--- src/rtl/list_prefetch_cache.sv ---
// Multi-line prefetch cache: packets with a toggle tag fill a ring of line slots, and the stored
// payload words stream out one per beat through a registered valid/ready output.
module list_prefetch_cache #(
  parameter int unsigned DW = 32,
  parameter int unsigned FS = 8,
  parameter int unsigned BS = 2
) (
  input  logic                    CLK,
  input  logic                    RESET,
  input  logic [FS*DW-1:0]        IN,
  input  logic                    i_valid,
  output logic                    next_ready,
  input  logic                    i_flush,
  output logic [DW-1:0]           OUT,
  output logic                    o_valid,
  input  logic                    i_ready,
  output logic                    o_last,
  output logic [$clog2(BS+1)-1:0] o_level
);

  localparam int unsigned TS = FS - 1;
  localparam int unsigned AW = $clog2(BS);
  localparam int unsigned IW = (TS > 1) ? $clog2(TS) : 1;
  localparam int unsigned LW = $clog2(BS + 1);

  typedef logic [TS-1:0][DW-1:0] line_t;

  line_t         line_q [BS];
  logic [AW-1:0] wr_q, wr_d;
  logic [AW-1:0] rd_q, rd_d;
  logic [IW-1:0] idx_q, idx_d;
  logic [LW-1:0] level_q, level_d;
  logic [DW-1:0] last_tag_q, last_tag_d;
  logic [DW-1:0] out_q, out_d;
  logic          o_valid_q, o_valid_d;
  logic          o_last_q, o_last_d;

  logic accept;
  logic store;
  logic load;
  logic line_done;

  always_comb begin
    next_ready = !i_flush && (level_q < LW'(BS));
    accept     = i_valid && next_ready;
    // Duplicate tags are acknowledged but never stored.
    store      = accept && (IN[DW-1:0] != last_tag_q);
    load       = (!o_valid_q || i_ready) && (level_q != '0) && !i_flush;
    line_done  = load && (idx_q == IW'(TS - 1));
  end

  always_comb begin
    wr_d       = wr_q;
    rd_d       = rd_q;
    idx_d      = idx_q;
    level_d    = level_q;
    last_tag_d = last_tag_q;
    out_d      = out_q;
    o_valid_d  = o_valid_q;
    o_last_d   = o_last_q;
    if (i_flush) begin
      wr_d      = '0;
      rd_d      = '0;
      idx_d     = '0;
      level_d   = '0;
      o_valid_d = 1'b0;
      o_last_d  = 1'b0;
    end else begin
      if (store) begin
        wr_d       = wr_q + 1'b1;
        last_tag_d = IN[DW-1:0];
      end
      if (load) begin
        out_d     = line_q[rd_q][idx_q];
        o_valid_d = 1'b1;
        o_last_d  = line_done;
        if (line_done) begin
          idx_d = '0;
          rd_d  = rd_q + 1'b1;
        end else begin
          idx_d = idx_q + 1'b1;
        end
      end else if (!o_valid_q || i_ready) begin
        o_valid_d = 1'b0;
      end
      // A line stored and a line freed in the same cycle cancel out.
      level_d = level_q + LW'(store) - LW'(line_done);
    end
  end

  always_ff @(posedge CLK or posedge RESET) begin
    if (RESET) begin
      wr_q       <= '0;
      rd_q       <= '0;
      idx_q      <= '0;
      level_q    <= '0;
      last_tag_q <= DW'(1);
      out_q      <= '0;
      o_valid_q  <= 1'b0;
      o_last_q   <= 1'b0;
    end else begin
      wr_q       <= wr_d;
      rd_q       <= rd_d;
      idx_q      <= idx_d;
      level_q    <= level_d;
      last_tag_q <= last_tag_d;
      out_q      <= out_d;
      o_valid_q  <= o_valid_d;
      o_last_q   <= o_last_d;
    end
  end

  // Line storage needs no reset: occupancy is tracked by level_q.
  always_ff @(posedge CLK) begin
    if (store) begin
      for (int k = 0; k < TS; k++) begin
        line_q[wr_q][k] <= IN[(k+1)*DW +: DW];
      end
    end
  end

  assign OUT     = out_q;
  assign o_valid = o_valid_q;
  assign o_last  = o_last_q;
  assign o_level = level_q;

endmodule

--- config.mk ---
export PLATFORM = ihp-sg13g2
export DESIGN_NAME = list_prefetch_cache
export DESIGN_NICKNAME = d
export VERILOG_FILES = /design/src/rtl/list_prefetch_cache.sv
export SDC_FILE = /design/constraint.sdc
export NUM_CORES = 1
export LEC_CHECK = 0
export BUFFER_PORTS_ARGS = -buffer_cell sg13g2_buf_2
export CAP_MARGIN = 10
export CORE_ASPECT_RATIO = 1.1
export CORE_UTILIZATION = 60
export CTS_CLUSTER_DIAMETER = 50
export DETAILED_ROUTE_END_ITERATION = 12
export PLACE_DENSITY = 0.9
export RECOVER_POWER = 100
export SYNTH_ARGS = -nofsm -noshare
export SYNTH_HDL_FRONTEND = slang
export SYNTH_SLANG_ARGS = --single-unit
--- constraint.sdc ---
create_clock -name CLK -period 3.1 [get_ports CLK]
set_input_delay 0.155 -clock CLK [delete_from_list [all_inputs] [get_ports CLK]]
set_output_delay 0.155 -clock CLK [all_outputs]
set_load 0.03 [all_outputs]
==> results.cfg <==
[outcome]
status = finished with violations
violations = fanout limit

[route]
via_count = 16100
initialDrtViolationCount = 1068
postRouteAntennaNets = 0
viasPerCell = 6.27
dr.pass1.iters = 5
drc_errors = 0
wl_mm = 97.1
wl_per_cell_um = 37.8

[timing]
slew_headroom_pct = 61.4
skew_ns = 0.0240
fin_crit_sh_pct = 83.9
rsz0062_at_grt = false
drv_fanout = 1
tightest_slew_ns = 0.968
hold_viol_final = 0
fin_ws_ns = 0.501
max_freq_mhz = 385
setup_viol = 0
tns_ns = 0
hold_ws_ns = 0.0390
min_period_ns = 2.60
drv_slew = 0

[layout]
nets = 2801
finalNonFillerCells = 2571
final.fill_count = 2386
antenna-diode-count = 0
stdcell_area_um2 = 55700
synthToLayoutAreaGrowth_pct = 26.0
drive_above_1_share_pct = 14.7

[clock_network]
clock_sinks = 521
cts-root-buf = buf_16
clkTransAtPathRegs_ns = 0.02
post_cts.repair.setup_buffers = 0
cts_tree = built
clkLatencyLatePin_ns = 0.33
cts_buffers = 90
clockBufferDepth = 3
htree_levels = 4

[yosys]
netlist_instances = 1493
synthFlopType = dfrbpq_1
post_synth_instance_area_um2 = 44200
yosys_warnings = 1
avgSynthCellArea_um2 = 29.6
synth_seq_area_share_pct = 57.7
synth_cell_types = 30
ys_ff_latch = 521

[setup_path]
required_ns = 3.30
critPathMostFrequentCell = buf_1
worstPathMaxFanout = 8
critPathArrivalTime_ns = 2.80
startpoint_type = input pin
path_class = in2reg
worst-path-buf-inv = 5
cpLargestDelayFamily = buffers and inverters
slowest_delay_ns = 0.45
crit_path_end_kind = flip-flop
cp_slowest_cell = nor4_1
path_cells = dlygate4sd3_1 > buf_2 > xnor2_1 > nand4_1 > nor4_1 > a21o_1 > buf_1 > buf_1 > buf_1 > mux2_1

[floorplan]
core_area_um2 = 72200
chipWidth_um = 294
start_util_pct = 61.2
num_rows = 74
boundaryPins = 298
dieArea_um2 = 93900
tapCellCount = 0
die_h_um = 320

[placed_design]
dp_hpwl_mm = 65.4
pre_cts_ws_ns = 0.980
dpl_cell_area_um2 = 48500
placed_cells = 2291
finalWeightedCongestion = 0.523
port_buffers = 297

[power_and_ir_drop]
p_leak_nw = 1580
p_comb_share_pct = 13.7
pwr_density_cell_nw_per_um2 = 411
pwr-share-clk_pct = 30.6
p_seq_share_pct = 55.6
intPower_mw = 18.4
vdd_drop_max_v = 0.00904
power.switching_mw = 4.49
switching_share_pct = 19.6

[grt]
grt_max_degree = 17
antenna_found_initial = 0
grt_pass1_wl_mm = 141
grt_pass1_vias = 17000
track_usage_pct = 13.2
grt_overflow_total = 0

[flow_run]
maxCapViolations = 0

[worst_hold_path]
min_path_type = in2reg
-- registers in the layout (all words and copies together), names as in the netlist --
name,cells
line_q,448
OUT,32
last_tag_q,32
idx_q,3
o_level,2
o_last,1
o_valid,1
rd_q,1
wr_q,1
-- layer usage --
layer / share of wire, % / wire length [um] / global-route usage [%]
Metal4: 5.0 / 4830 / 1.12
Metal5: 0.0062 / 6 / 0
Metal3: 40 / 38700 / 19.0
Metal2: 55 / 53500 / 34.3
-- synthesized netlist by cell type (2+ instances only) --
library cell | n | area [um^2]
mux2_1 | 545 | 9890
dfrbpq_1 | 521 | 25500
mux4_1 | 96 | 3660
buf_16 | 50 | 2270
a21oi_1 | 37 | 336
o21ai_1 | 34 | 308
xnor2_1 | 33 | 479
a22oi_1 | 32 | 347
and2_1 | 31 | 281
buf_2 | 26 | 236
buf_1 | 25 | 181
nand4_1 | 10 | 109
inv_1 | 9 | 49.0
nor2_1 | 9 | 65.3
buf_4 | 4 | 58.1
buf_8 | 4 | 94.3
nand2_1 | 4 | 29.0
nor4_2 | 4 | 87.1
nand3_1 | 3 | 27.2
nor3_1 | 3 | 27.2
a221oi_1 | 2 | 29.0
nand2b_1 | 2 | 18.1
nor2b_1 | 2 | 18.1
-- worst register-to-register path, stage delays in order (launching register included) --
cell	delay, ns
dfrbpq_1	0.22
xnor2_1	0.16
nand4_1	0.16
nor4_1	0.45
a21o_1	0.31
buf_1	0.30
buf_1	0.30
buf_1	0.29
mux2_1	0.24
-- cells in the final DEF, fill, tap and decap left out, drive strengths merged, types with 4 or more instances in the layout --
| cell type | instances |
|---|---|
| nor2 | 9 |
| nand4 | 10 |
| nand2 | 4 |
| xnor2 | 33 |
| mux4 | 96 |
| dlygate4sd3 | 157 |
| inv | 28 |
| dfrbpq | 521 |
| a21oi | 38 |
| nor4 | 4 |
| buf | 564 |
| o21ai | 34 |
| mux2 | 545 |
| a22oi | 32 |
| tiehi | 448 |
| and2 | 31 |
-- stage by stage --
step / total power [mW] / utilization (%)
5_1_grt: 23.6 / 77.1
4_1_cts: 22.8 / 76.7
6_report: 22.9 / 77.1
3_3_place_gp: 15.4 / 67.2
2_1_floorplan: 14.7 / -
3_5_place_dp: 15.6 / 67.2
-- timing repair --
item,4_1_cts,5_1_grt
endpoints found under the hold margin,203,32
hold buffers,132,25
gates resized for setup,0,0
-- logic make-up (layout without fill, tap and decap cells) --
kind of cell | count (synthesis) | count (layout) | share of synthesized area [%]
muxes | 641 | 641 | 30.6
xor gates and xnor gates | 34 | 34 | 1.12
other | 1 | 448 | 0.0164
AOI/OAI and AO/OA | 108 | 108 | 2.40
and+or+nand+nor | 70 | 70 | 1.56
DFF | 521 | 521 | 57.7
buffers and inverters | 118 | 749 | 6.53
-- final cells by class --
| class | count | area [um^2] | area share [%] |
|---|---|---|---|
| Clock buffer | 104 | 4610 | 8.27 |
| Clock inverter | 19 | 136 | 0.244 |
| Inverter | 9 | 49.0 | 0.0879 |
| Multi-Input combinational cell | 853 | 15800 | 28.3 |
| Sequential cell | 521 | 25500 | 45.8 |
| Tie cell | 448 | 3250 | 5.83 |
| Timing Repair Buffer | 617 | 6390 | 11.5 |
-- power by group through the flow --
stage	registers, mW	logic, mW	clock network, mW
after floorplan	12.6	2.13	0
after global placement	12.6	2.83	0
after detailed placement	12.7	2.91	0
after CTS	12.7	3.09	6.98
after global routing	12.9	3.38	7.29
final	12.8	3.14	7.02
-- final timing paths --
| check | startpoint | to | slack, ns | depth (start not counted) |
|---|---|---|---|---|
| worst max-delay path | IN[27] | line_q[1][94]$_DFFE_PP_ | 0.50 | 10 |
| worst min-delay path | IN[179] | line_q[0][147]$_DFFE_PP_ | 0.04 | 2 |
| worst max register to register | last_tag_q[27]$_DFFE_PP0P_ | line_q[1][94]$_DFFE_PP_ | 0.54 | 8 |
| worst min register to register | line_q[1][14]$_DFFE_PP_ | line_q[1][14]$_DFFE_PP_ | 0.31 | 1 |
| max in group asynchronous | RESET | last_tag_q[2]$_DFFE_PP0P_ | 2.01 | 5 |
| min in group asynchronous | RESET | OUT[10]$_DFFE_PP0P_ | 0.26 | 2 |
(Power assumes the default switching activity.)
